**config.mk**
```make
export PLATFORM = asap7
export DESIGN_NAME = flag_update_seq
export DESIGN_NICKNAME = d
export VERILOG_FILES = /design/src/rtl/flag_pkg.sv /design/src/rtl/flag_cond_eval.sv /design/src/rtl/flag_update_seq.sv
export SDC_FILE = /design/constraint.sdc
export NUM_CORES = 1
export LEC_CHECK = 0
export BUFFER_PORTS_ARGS = -buffer_cell BUFx2_ASAP7_75t_R
export CAP_MARGIN = 20
export CELL_PAD_IN_SITES_DETAIL_PLACEMENT = 1
export CELL_PAD_IN_SITES_GLOBAL_PLACEMENT = 1
export CORE_MARGIN = 3
export CORE_UTILIZATION = 44
export CORNER = WC
export CTS_CLUSTER_SIZE = 20
export DETAILED_ROUTE_END_ITERATION = 16
export PLACE_DENSITY = 0.9
export RECOVER_POWER = 50
export SLEW_MARGIN = 0
export SYNTH_ARGS = -nofsm -noshare
export SYNTH_HDL_FRONTEND = slang
export SYNTH_SLANG_ARGS = --single-unit
```
**constraint.sdc**
```tcl
# times in ps, capacitances in fF
create_clock -name clock -period 660 [get_ports clock]
set_input_delay 132 -clock clock [delete_from_list [all_inputs] [get_ports clock]]
set_output_delay 132 -clock clock [all_outputs]
set_load 5 [all_outputs]
```
**src/rtl/flag_pkg.sv**
```systemverilog
// Shared types and constants for the ZCSO flag update sequencer and branch condition evaluation.
package flag_pkg;

    typedef enum logic [1:0] {
        ST_IDLE,
        ST_WAIT_ALU,
        ST_COMMIT
    } state_t;

    typedef enum logic [1:0] {
        CLS_NONE,
        CLS_ALL,
        CLS_ZCS,
        CLS_ZS
    } op_class_t;

    localparam logic [4:0] NOP_CODE = 5'b11111;

    localparam int Z_BIT = 0;
    localparam int C_BIT = 1;
    localparam int S_BIT = 2;
    localparam int O_BIT = 3;

    localparam logic [3:0] COND_ALWAYS = 4'd0;
    localparam logic [3:0] COND_Z      = 4'd1;
    localparam logic [3:0] COND_NZ     = 4'd2;
    localparam logic [3:0] COND_C      = 4'd3;
    localparam logic [3:0] COND_NC     = 4'd4;
    localparam logic [3:0] COND_S      = 4'd5;
    localparam logic [3:0] COND_NS     = 4'd6;
    localparam logic [3:0] COND_O      = 4'd7;
    localparam logic [3:0] COND_NO     = 4'd8;
    localparam logic [3:0] COND_LT     = 4'd9;
    localparam logic [3:0] COND_GE     = 4'd10;
    localparam logic [3:0] COND_LE     = 4'd11;
    localparam logic [3:0] COND_GT     = 4'd12;

    function automatic op_class_t op_class(input logic [4:0] code);
        if (code inside {5'd0, 5'd1, 5'd3, 5'd4, 5'd5, 5'd6})
            return CLS_ALL;
        else if (code inside {5'd8, 5'd9})
            return CLS_ZCS;
        else if (code inside {5'd17, 5'd18, [5'd20:5'd30]})
            return CLS_ZS;
        else
            return CLS_NONE;
    endfunction

endpackage

```
**src/rtl/flag_cond_eval.sv**
```systemverilog
// Combinational branch condition evaluation against the ZCSO flags.
module flag_cond_eval
    import flag_pkg::*;
(
    input  logic [3:0] zcso,
    input  logic [3:0] br_cond,
    output logic       taken
);

    logic z, c, s, o;

    assign z = zcso[Z_BIT];
    assign c = zcso[C_BIT];
    assign s = zcso[S_BIT];
    assign o = zcso[O_BIT];

    always_comb begin
        taken = 1'b0;
        case (br_cond)
            COND_ALWAYS: taken = 1'b1;
            COND_Z:      taken = z;
            COND_NZ:     taken = !z;
            COND_C:      taken = c;
            COND_NC:     taken = !c;
            COND_S:      taken = s;
            COND_NS:     taken = !s;
            COND_O:      taken = o;
            COND_NO:     taken = !o;
            COND_LT:     taken = s ^ o;
            COND_GE:     taken = !(s ^ o);
            COND_LE:     taken = z | (s ^ o);
            COND_GT:     taken = !(z | (s ^ o));
            default:     taken = 1'b0;
        endcase
    end

endmodule

```
**src/rtl/flag_update_seq.sv**
```systemverilog
// Sequences ALU flag-register updates and holds off branch condition reads while an update is in flight.
module flag_update_seq #(
    parameter int         TIMEOUT  = 16,
    parameter logic [4:0] NOP_CODE = flag_pkg::NOP_CODE
) (
    input  logic       clock,
    input  logic       reset,
    input  logic       op_valid,
    input  logic [4:0] op_code,
    output logic       op_ready,
    input  logic       alu_done,
    output logic [4:0] re_ctrl,
    input  logic [3:0] zcso,
    input  logic       br_valid,
    input  logic [3:0] br_cond,
    output logic       br_ready,
    output logic       br_resp_valid,
    output logic       br_taken,
    output logic       busy,
    output logic       err_timeout
);

    import flag_pkg::*;

    localparam int CNT_W = $clog2(TIMEOUT);
    localparam logic [CNT_W-1:0] CNT_LAST = CNT_W'(TIMEOUT - 1);

    state_t           state;
    logic [4:0]       op_latched;
    logic [CNT_W-1:0] cnt;
    logic             op_accept;
    logic             br_accept;
    logic             cond_taken;

    assign op_ready  = (state == ST_IDLE);
    assign busy      = (state != ST_IDLE);
    assign br_ready  = !busy;
    assign re_ctrl   = (state == ST_COMMIT) ? op_latched : NOP_CODE;
    assign op_accept = op_valid && op_ready;
    assign br_accept = br_valid && br_ready;

    flag_cond_eval u_cond (
        .zcso    (zcso),
        .br_cond (br_cond),
        .taken   (cond_taken)
    );

    always_ff @(posedge clock or posedge reset) begin
        if (reset) begin
            state         <= ST_IDLE;
            op_latched    <= NOP_CODE;
            cnt           <= '0;
            err_timeout   <= 1'b0;
            br_resp_valid <= 1'b0;
            br_taken      <= 1'b0;
        end else begin
            err_timeout   <= 1'b0;
            // Branch response uses the flags present at the accept edge
            br_resp_valid <= br_accept;
            br_taken      <= br_accept && cond_taken;
            case (state)
                ST_IDLE: begin
                    if (op_accept && op_class(op_code) != CLS_NONE) begin
                        op_latched <= op_code;
                        cnt        <= '0;
                        state      <= ST_WAIT_ALU;
                    end
                end
                ST_WAIT_ALU: begin
                    // A completion on the final allowed cycle beats the timeout
                    if (alu_done) begin
                        state <= ST_COMMIT;
                    end else if (cnt == CNT_LAST) begin
                        err_timeout <= 1'b1;
                        op_latched  <= NOP_CODE;
                        state       <= ST_IDLE;
                    end else begin
                        cnt <= cnt + CNT_W'(1);
                    end
                end
                ST_COMMIT: state <= ST_IDLE;
                default:   state <= ST_IDLE;
            endcase
        end
    end

endmodule

```
==> reports/results.md, run 1 <==
## Status
- status: complete, no violations

## Timing
- setup repair after global routing missed its margin: no
- final number of setup-violating endpoints: 0
- Period minus WS final: 488 ps
- measured slew at the worst slew-check pin: 210 ps
- relative slew slack: 34.3%
- final clock period utilization by the worst path: 73.9%
- total count of hold-check failures in the final report: 0
- Worst Skew: 4.95 ps
- final setup TNS: 0 ps
- Pins Over Slew Limit: 0
- maximum clock rate: 2050 MHz
- tightest hold margin: 94.4 ps

## Die
- starting density of the core: 48.0%
- area of the die: 140 um2
- width of the chip: 11.8 um
- height of the chip: 11.8 um
- count of pins on the block boundary: 29
- floorplan core area: 31.2 um2
- placement row count: 20

## Clocking
- number of buffers added to fix hold violations after cts: 0
- CTS buffer count: 3
- number of levels the H-tree was split into: 1
- clock buffer depth: 2
- Post-CTS Setup Bufs: 0
- Clock Sinks: 14
- Worst-Skew Late Latency: 61 ps
- clock transition at the register clock pins on the worst setup and hold paths after CTS: 35 ps
- Gates resized, CTS repair: 0
- TritonCTS clock tree: done
- CTS Root Buffer Type: BUFx2_ASAP7_75t_R

## Hold path
- worst hold path startpoint: br_valid
- worst hold path cell count: 2
- hold crit path type: in -> reg
- endpoint with the worst hold slack: br_resp_valid

## Critical path
- Arrival @ worst endpoint: 356 ps
- Critical Path Fanout Max: 5
- cells on worst reg2reg path: 5
- kind of capture point of the worst setup path: output port
- register-to-register setup slack: 255 ps
- Worst Setup Path Type: reg -> out
- reg2reg end: cnt[3]
- CP startpoint kind: flip-flop
- startpoint of the worst-slack reg-to-reg timing path: state[1]
- CP Data Required Time: 528 ps

## Yosys
- share of the yosys chip area belonging to registers: 35.4%
- share of Yosys cell area claimed by the top area cell type: 35.4%
- synthesized instance count: 122
- cell taking the most area after synthesis: DFFASRHQNx1_ASAP7_75t_R
- Netlist Area Pre-Place: 15.0 um2
- number of warnings reported in the yosys synthesis log: 1
- synth unique cells: 28
- top cells by area in the synthesized netlist: DFFASRHQNx1_ASAP7_75t_R (35%), INVx1_ASAP7_75t_R (7.3%), NAND2x1_ASAP7_75t_R (6.4%)
- post-synthesis area per instance: 0.123 um2
- flops & latches, synth: 14

## Final layout
- Final nets: 181
- n_diodes: 0
- fraction of final layout cells sized beyond drive strength 1: 34.2%
- post-synthesis to final-layout area growth: 22.7%
- highest-count cells in the layout ignoring fill and taps: BUFx2_ASAP7_75t_R (31), INVx1_ASAP7_75t_R (25), DFFASRHQNx1_ASAP7_75t_R (14), TIEHIx1_ASAP7_75t_R (14), NAND2x1_ASAP7_75t_R (11)
- count of filler cells inserted in the layout: 269
- commonest non-fill, non-tap cell in the layout: BUFx2_ASAP7_75t_R
- non-filler cells, final: 201
- Final Core Density: 58.9%

## Drt
- violation count after the first detailed-route iteration: 10
- length of the first detailed-routing pass in iterations: 2
- Routed WL: 365 um
- drt wl/cell: 1.82 um
- vias after detailed routing: 1170
- remaining number of nets flagged by the antenna check after routing: 0
- via/cell ratio: 5.82
- DRC Markers: 0

## Global routing
- maximum number of pins on one net before global-route repair: 15
- wire length of the first global-routing pass: 571 um
- via count of the first global-routing pass: 1194
- GRT overflow: 0
- GRT Resource Usage Total: 3.23%

## Power and ir drop
- leakage power figure: 170 nW
- VDD IR-drop max: 2.16 mV
- power per unit of standard cell area: 3850 mW/mm2

## Job
- Max-Cap Viols: 0

## Placement
- # placed instances: 198
- last weighted congestion value of the routability-driven placer: 0.485
- detailed-placement wirelength estimate: 317 um
- port bufs: 28

[registers in the layout, summed over array words and instances (netlist names)]
register / count
br_resp_valid: 1
err_timeout: 1
op_latched: 5
cnt: 4
br_taken: 1
state: 2
[worst max-delay path: stages, from the launching register on]
cell and delay, ps:
DFFASRHQNx1_ASAP7_75t_R 116, INVx1_ASAP7_75t_R 47, NOR2x1_ASAP7_75t_R 53, NAND2x1_ASAP7_75t_R 31, BUFx2_ASAP7_75t_R 48
[routing by layer]
| layer | up-vias | wire length (um) | GRT usage (%) |
|---|---|---|---|
| M1 | 469 | - | - |
| M2 | 622 | 117 | 5.51 |
| M3 | 58 | 163 | 6.07 |
| M4 | 21 | 46 | 2.19 |
| M5 | 0 | 38 | 2.26 |
| M6 | 0 | 0 | 0 |
| M7 | - | 0 | 0 |
[power breakdown]
group,total (mW),internal [mW],switching [mW],leakage [nW]
clock network,0.00947,0.00366,0.00582,2.83
registers,0.0295,0.0243,0.00518,32.0
logic,0.0317,0.0141,0.0175,135
total,0.0707,0.0420,0.0285,170
[logic make-up (layout without fill, tap and decap cells)]
kind of cell,Yosys count,in the layout,share of synthesized area [%]
other cells,1,14,0.292
buf+inv,30,56,11.3
xor+xnor,2,2,2.14
flops,14,14,35.4
compound gates,27,27,21.1
simple gates,48,48,29.7
[cell type report]
| class | instances | area, um2 | area share, % |
|---|---|---|---|
| multi-input combinational | 77 | 7.93 | 43.2 |
| sequential | 14 | 5.31 | 28.9 |
| timing repair buffer | 28 | 2.04 | 11.1 |
| tap | 40 | 1.17 | 6.35 |
| inverter | 25 | 1.09 | 5.95 |
| tie | 14 | 0.612 | 3.33 |
| clock buffer | 3 | 0.219 | 1.19 |
[how the worst max path moves through the flow]
| stage | from | to | slack, ps | cells past startpoint |
|---|---|---|---|---|
| after floorplan | state[1] | op_ready | 233 | 4 |
| after global placement | op_code[0] | cnt[3] | 216 | 6 |
| after global routing | state[0] | re_ctrl[1] | 151 | 4 |
| after CTS | state[0] | re_ctrl[0] | 168 | 4 |
| final | state[0] | re_ctrl[0] | 172 | 4 |
| after detailed placement | op_code[0] | cnt[3] | 206 | 6 |
[stage by stage]
step	instance area, um2	worst slack (ps)	total power [mW]
2_1_floorplan	15.5	233	0.0566
6_report	18.4	172	0.0707
3_5_place_dp	18.2	206	0.0619
3_3_place_gp	18.2	216	0.0611
4_1_cts	18.4	168	0.0713
5_1_grt	18.4	151	0.0738
[cell usage after synthesis (all sizes together)]
cell type  number
AND2            8
AND3            7
AND4            7
AO21            8
AO22            2
AO221           1
AO32            1
AOI21           5
AOI211          2
BUF             5
DFFASRHQN      14
INV            25
NAND2          12
NOR2            3
OA21            2
OA211           3
OA31            1
OAI21           2
OR2             2
OR3             8
OR4             1
TIEHI           1
XNOR2           1
XOR2            1
No activity file was read; power rests on OpenSTA's default activity.
==> run 2: changes to the inputs <==
--- a/config.mk
+++ b/config.mk
@@ -10,11 +10,11 @@
 export CELL_PAD_IN_SITES_DETAIL_PLACEMENT = 1
 export CELL_PAD_IN_SITES_GLOBAL_PLACEMENT = 1
 export CORE_MARGIN = 3
-export CORE_UTILIZATION = 44
+export CORE_UTILIZATION = 37
 export CORNER = WC
 export CTS_CLUSTER_SIZE = 20
 export DETAILED_ROUTE_END_ITERATION = 16
-export PLACE_DENSITY = 0.9
+export PLACE_DENSITY = 0.82
 export RECOVER_POWER = 50
 export SLEW_MARGIN = 0
 export SYNTH_ARGS = -nofsm -noshare
==> constraint.sdc (replaced) <==
# times in ps, capacitances in fF
create_clock -name clock -period 410 [get_ports clock]
set_input_delay 82 -clock clock [delete_from_list [all_inputs] [get_ports clock]]
set_output_delay 82 -clock clock [all_outputs]
set_load 5 [all_outputs]
==> reports/results.md, run 2 (synthesized netlist as in run 1, its figures left out) <==
## Final layout
- register bank with the most flops: op_latched
- registers with the highest flip-flop counts: op_latched: 5 flops, cnt: 4 flops, state: 2 flops
- Final nets: 191
- n_diodes: 0
- highest-count cells in the layout ignoring fill and taps: BUFx2_ASAP7_75t_R (38), INVx1_ASAP7_75t_R (24), DFFASRHQNx1_ASAP7_75t_R (14), TIEHIx1_ASAP7_75t_R (14), NAND2x1_ASAP7_75t_R (11)
- max reg flops: 5
- Final Instance Area: 19.5 um2
- post-synthesis to final-layout area growth: 30.5%
- count of filler cells inserted in the layout: 300
- Final Core Density: 52.1%
- commonest non-fill, non-tap cell in the layout: BUFx2_ASAP7_75t_R
- fraction of final layout cells sized beyond drive strength 1: 39.5%

## Clocking
- number of levels the H-tree was split into: 1
- CTS buffer count: 3
- clock transition at the register clock pins on the worst setup and hold paths after CTS: 40 ps
- Worst-Skew Late Latency: 62 ps
- TritonCTS clock tree: done
- Clock Sinks: 14
- number of buffers added to fix hold violations after cts: 0
- clock buffer depth: 2
- CTS Root Buffer Type: BUFx2_ASAP7_75t_R

## Timing
- final clock period utilization by the worst path: 97.5%
- Period minus WS final: 400 ps
- final setup TNS: 0 ps
- maximum clock rate: 2500 MHz
- Pins Over Slew Limit: 0
- Worst Skew: 4.77 ps
- setup repair after global routing missed its margin: no
- measured slew at the worst slew-check pin: 203 ps
- total count of hold-check failures in the final report: 0
- final number of setup-violating endpoints: 0
- relative slew slack: 36.5%

## Global routing
- GRT Max-Usage Layer: M3
- GRT Resource Usage Total: 3.04%
- maximum number of pins on one net before global-route repair: 15
- GR M4 Demand/Resource: 1.75%
- via count of the first global-routing pass: 1220
- M3 capacity usage during global routing: 6.61%
- routing usage on M2: 5.28%
- GRT overflow: 0
- wire length of the first global-routing pass: 590 um

## Critical path
- cells on worst reg2reg path: 7
- startpoint of the worst-slack reg-to-reg timing path: state[0]
- CP startpoint kind: flip-flop
- Critical Path Fanout Max: 5
- reg2reg end: op_latched[1]
- CP Data Required Time: 445 ps
- Arrival @ worst endpoint: 435 ps
- register-to-register setup slack: 10 ps
- kind of capture point of the worst setup path: flip-flop
- Worst Setup Path Type: reg -> reg

## Status
- status: complete, no violations

## Placement
- DP Area: 18.7 um2
- detailed-placement wirelength estimate: 333 um
- last weighted congestion value of the routability-driven placer: 0.517
- port bufs: 28

## Die
- width of the chip: 12.4 um
- starting density of the core: 39.9%
- floorplan core area: 37.5 um2
- count of pins on the block boundary: 29
- placement row count: 22
- area of the die: 153 um2
- height of the chip: 12.4 um

## Drt
- Routed WL: 391 um
- vias after detailed routing: 1224
- length of the first detailed-routing pass in iterations: 2
- DRC Markers: 0
- violation count after the first detailed-route iteration: 38
- via/cell ratio: 5.67
- remaining number of nets flagged by the antenna check after routing: 0
- drt wl/cell: 1.81 um

## Hold path
- worst hold path startpoint: br_valid
- worst hold path cell count: 2
- endpoint with the worst hold slack: br_resp_valid
- hold crit path type: in -> reg

## Power and ir drop
- VDD IR-drop max: 1.99 mV
- power per unit of standard cell area: 6530 mW/mm2
- leakage power figure: 187 nW

## Job
- Max-Cap Viols: 0

[run 2: cell count changes in the layout (fill, tap and decap cells not counted), sizes merged]
cell | previous run | this run
BUF | 31 | 41
OA211 | 3 | 4
[run 2: worst max path at each step]
stage	start	end	slack [ps]	cells past startpoint
2_1_floorplan	state[1]	cnt[0]	22	8
3_3_place_gp	op_code[0]	op_latched[2]	34	7
4_1_cts	state[0]	re_ctrl[3]	0.7	4
6_report	state[0]	op_latched[1]	10	7
5_1_grt	state[0]	op_latched[1]	0.6	7
3_5_place_dp	op_code[0]	op_latched[2]	27	7
[run 2: final cells by class]
type	instances	area, um2	area share [%]
Clock buffer	4	0.394	2.01
Inverter	25	1.11	5.67
Tie cell	14	0.612	3.13
Sequential cell	14	5.31	27.2
Multi-Input combinational cell	78	8.11	41.5
Timing Repair Buffer	37	2.73	14.0
Tap cell	44	1.28	6.57
[run 2: stage by stage]
stage | power (mW) | instances | hold WS (ps) | worst slack, ps
2_1_floorplan | 0.0910 | 135 | 84.7 | 22.5
3_3_place_gp | 0.102 | 208 | 109 | 34.3
3_5_place_dp | 0.103 | 208 | 109 | 27.0
4_1_cts | 0.126 | 212 | 45.0 | 0.665
5_1_grt | 0.133 | 216 | 45.7 | 0.568
6_report | 0.128 | 216 | 47.3 | 10.4
[run 2: critical path, stage by stage (launching register included)]
cell and delay [ps]:
DFFASRHQNx1_ASAP7_75t_R 110, BUFx2_ASAP7_75t_R 40, AND3x1_ASAP7_75t_R 38, OA31x2_ASAP7_75t_R 44
OA211x2_ASAP7_75t_R 60, NAND2x2_ASAP7_75t_R 19, BUFx3_ASAP7_75t_R 41, AOI21x1_ASAP7_75t_R 19
[run 2: layer usage]
metal  routed length [um]  vias to the layer above  share of wire [%]
M1                      -                      493                  -
M2                    128                      655                 33
M3                    195                       62                 50
M4                     54                       14                 14
M5                     13                        0                3.3
M6                      0                        0                  0
M7                      0                        -                  0
[run 2: what timing repair did]
action	CTS	global route
setup endpoints to repair	5	5
gates cloned	0	1
gates resized for setup	2	1
pin swaps	0	1
setup buffers	0	3
[run 2: power breakdown]
group / leakage (nW) / switching, mW / internal [mW]
logic: 149 / 0.0332 / 0.0276
clock network: 6.13 / 0.00999 / 0.0122
registers: 32.0 / 0.00535 / 0.0390
==> run 3: changes to the inputs <==
--- a/config.mk
+++ b/config.mk
@@ -9,6 +9,7 @@
 export CAP_MARGIN = 20
 export CELL_PAD_IN_SITES_DETAIL_PLACEMENT = 1
 export CELL_PAD_IN_SITES_GLOBAL_PLACEMENT = 1
+export CORE_ASPECT_RATIO = 2
 export CORE_MARGIN = 3
 export CORE_UTILIZATION = 37
 export CORNER = WC
==> reports/results.md, run 3 (synthesized netlist as in run 1, its figures left out) <==
## Critical path
- Worst Setup Path Type: reg -> out
- reg2reg end: cnt[0]
- kind of capture point of the worst setup path: output port
- ordered cell list for the critical path: BUFx3, NOR2x2, NAND2x1, BUFx2
- Critical Path Fanout Max: 6
- Max stage delay on crit path: 104 ps
- register-to-register setup slack: 18 ps
- CP startpoint kind: flip-flop
- slowest cell on the critical path: DFFASRHQNx1_ASAP7_75t_R
- CP Data Required Time: 328 ps
- Arrival @ worst endpoint: 314 ps
- startpoint of the worst-slack reg-to-reg timing path: state[0]
- cells on worst reg2reg path: 6

## Drt
- detailed-routed wire length on M4: 41 um
- DRC Markers: 0
- remaining number of nets flagged by the antenna check after routing: 0
- via/cell ratio: 5.15
- WL M2: 95 um
- amount of wire on M3 after detailed routing: 221 um
- violation count after the first detailed-route iteration: 23
- length of the first detailed-routing pass in iterations: 2
- vias after detailed routing: 1195
- Routed WL: 383 um
- DR top layer: M5
- drt wl/cell: 1.65 um

## Clocking
- clock transition at the register clock pins on the worst setup and hold paths after CTS: 36 ps
- number of levels the H-tree was split into: 1
- clock buffer depth: 2
- number of buffers added to fix hold violations after cts: 0
- CTS buffer count: 3
- Clock Sinks: 14
- TritonCTS clock tree: done
- CTS Root Buffer Type: BUFx2_ASAP7_75t_R
- Worst-Skew Late Latency: 62 ps

## Final layout
- n_diodes: 0
- Final Instance Area: 19.8 um2
- highest-count cells in the layout ignoring fill and taps: BUFx2_ASAP7_75t_R (35), INVx1_ASAP7_75t_R (24), DFFASRHQNx1_ASAP7_75t_R (14), TIEHIx1_ASAP7_75t_R (14), NAND2x1_ASAP7_75t_R (11)
- Final Core Density: 51.7%
- post-synthesis to final-layout area growth: 32.1%
- register bank with the most flops: op_latched
- registers with the highest flip-flop counts: op_latched: 5 flops, cnt: 4 flops, state: 2 flops
- commonest non-fill, non-tap cell in the layout: BUFx2_ASAP7_75t_R
- Final nets: 187
- max reg flops: 5
- fraction of final layout cells sized beyond drive strength 1: 38.1%

## Power and ir drop
- P_sw: 48.0 uW
- post-route total power: 125 uW
- VDD IR-drop max: 2.35 mV
- clock share of power: 17.7%
- part of the power in combinational logic: 47.0%
- internal power summed over all cells: 77.1 uW
- share of total power consumed by net switching: 38.3%
- sequential fraction of design power: 35.4%
- leakage power figure: 183 nW
- power per unit of standard cell area: 6340 mW/mm2

## Global routing
- GRT Resource Usage Total: 2.87%
- maximum number of pins on one net before global-route repair: 15
- via count of the first global-routing pass: 1214
- GRT overflow: 0
- wire length of the first global-routing pass: 570 um

## Die
- count of pins on the block boundary: 29
- starting density of the core: 39.1%
- floorplan core area: 38.3 um2
- height of the chip: 15.0 um
- width of the chip: 10.5 um
- placement row count: 32
- area of the die: 157 um2

## Job
- Max-Cap Viols: 0

## Timing
- final number of setup-violating endpoints: 0
- Worst Skew: 5.98 ps
- setup repair after global routing missed its margin: no
- final setup TNS: 0 ps
- Pins Over Slew Limit: 0
- final clock period utilization by the worst path: 96.6%
- measured slew at the worst slew-check pin: 205 ps
- maximum clock rate: 2530 MHz
- Period minus WS final: 396 ps
- total count of hold-check failures in the final report: 0
- relative slew slack: 36.0%

## Placement
- detailed-placement wirelength estimate: 331 um
- DP Area: 19.2 um2
- last weighted congestion value of the routability-driven placer: 0.510
- port bufs: 28

## Hold path
- endpoint with the worst hold slack: br_resp_valid
- worst hold path cell count: 2
- hold crit path type: in -> reg
- worst hold path startpoint: br_valid

## Status
- status: complete, no violations

[run 3: cell types whose count changed in the layout (fill, tap and decap cells not counted)]
| cell | before | now |
|---|---|---|
| BUFx2_ASAP7_75t_R | 38 | 35 |
| OA211x2_ASAP7_75t_R | 4 | 3 |
[run 3: timing repair]
action                                  CTS  global route
endpoints found under the setup margin    5             5
setup buffers                             1             0
gates resized for setup                   2             1
[run 3: how the worst max path moves through the flow]
stage / from / to / slack (ps) / depth (start not counted)
after floorplan: state[1] / cnt[0] / 22 / 8
after global placement: op_code[0] / op_latched[2] / 37 / 7
after detailed placement: op_code[0] / cnt[0] / 30 / 6
after CTS: state[1] / re_ctrl[1] / 4 / 4
after global routing: state[1] / re_ctrl[4] / 0.4 / 4
final: state[1] / re_ctrl[0] / 14 / 4
[run 3: cell type report]
class,count,area (um2)
Fill cell,315,18.5
Multi-Input combinational cell,77,7.99
Sequential cell,14,5.31
Timing Repair Buffer,34,2.51
Inverter,25,1.11
Clock buffer,4,0.394
Tap cell,64,1.87
Tie cell,14,0.612
[run 3: power by group through the flow]
stage / Clock (mW) / Combinational [mW] / Sequential (mW)
2_1_floorplan: 0 / 0.0446 / 0.0463
3_3_place_gp: 0 / 0.0564 / 0.0453
3_5_place_dp: 0 / 0.0573 / 0.0456
4_1_cts: 0.0224 / 0.0592 / 0.0444
5_1_grt: 0.0236 / 0.0619 / 0.0449
6_report: 0.0221 / 0.0589 / 0.0443
[run 3: worst max-delay path, delay by kind of cell (launching register included)]
kind,cells,cell delay (ps)
simple gates,2,53
buf+inv,2,94
flops,1,104
[run 3: per-stage QoR]
stage | cells | hold WS [ps] | setup WS (ps)
floorplan | 135 | 84.7 | 22.5
global placement | 227 | 109 | 37.4
detailed placement | 227 | 110 | 30.3
CTS | 232 | 42.8 | 4.14
global route | 232 | 39.9 | 0.425
finish | 232 | 43.5 | 14.1
[run 3: routing by layer]
metal  vias to the layer above  GRT usage, %
M7                           -             0
M6                           0             0
M5                           0          1.48
M4                          20          2.14
M3                          53          6.79
M2                         640          3.46
M1                         482             -
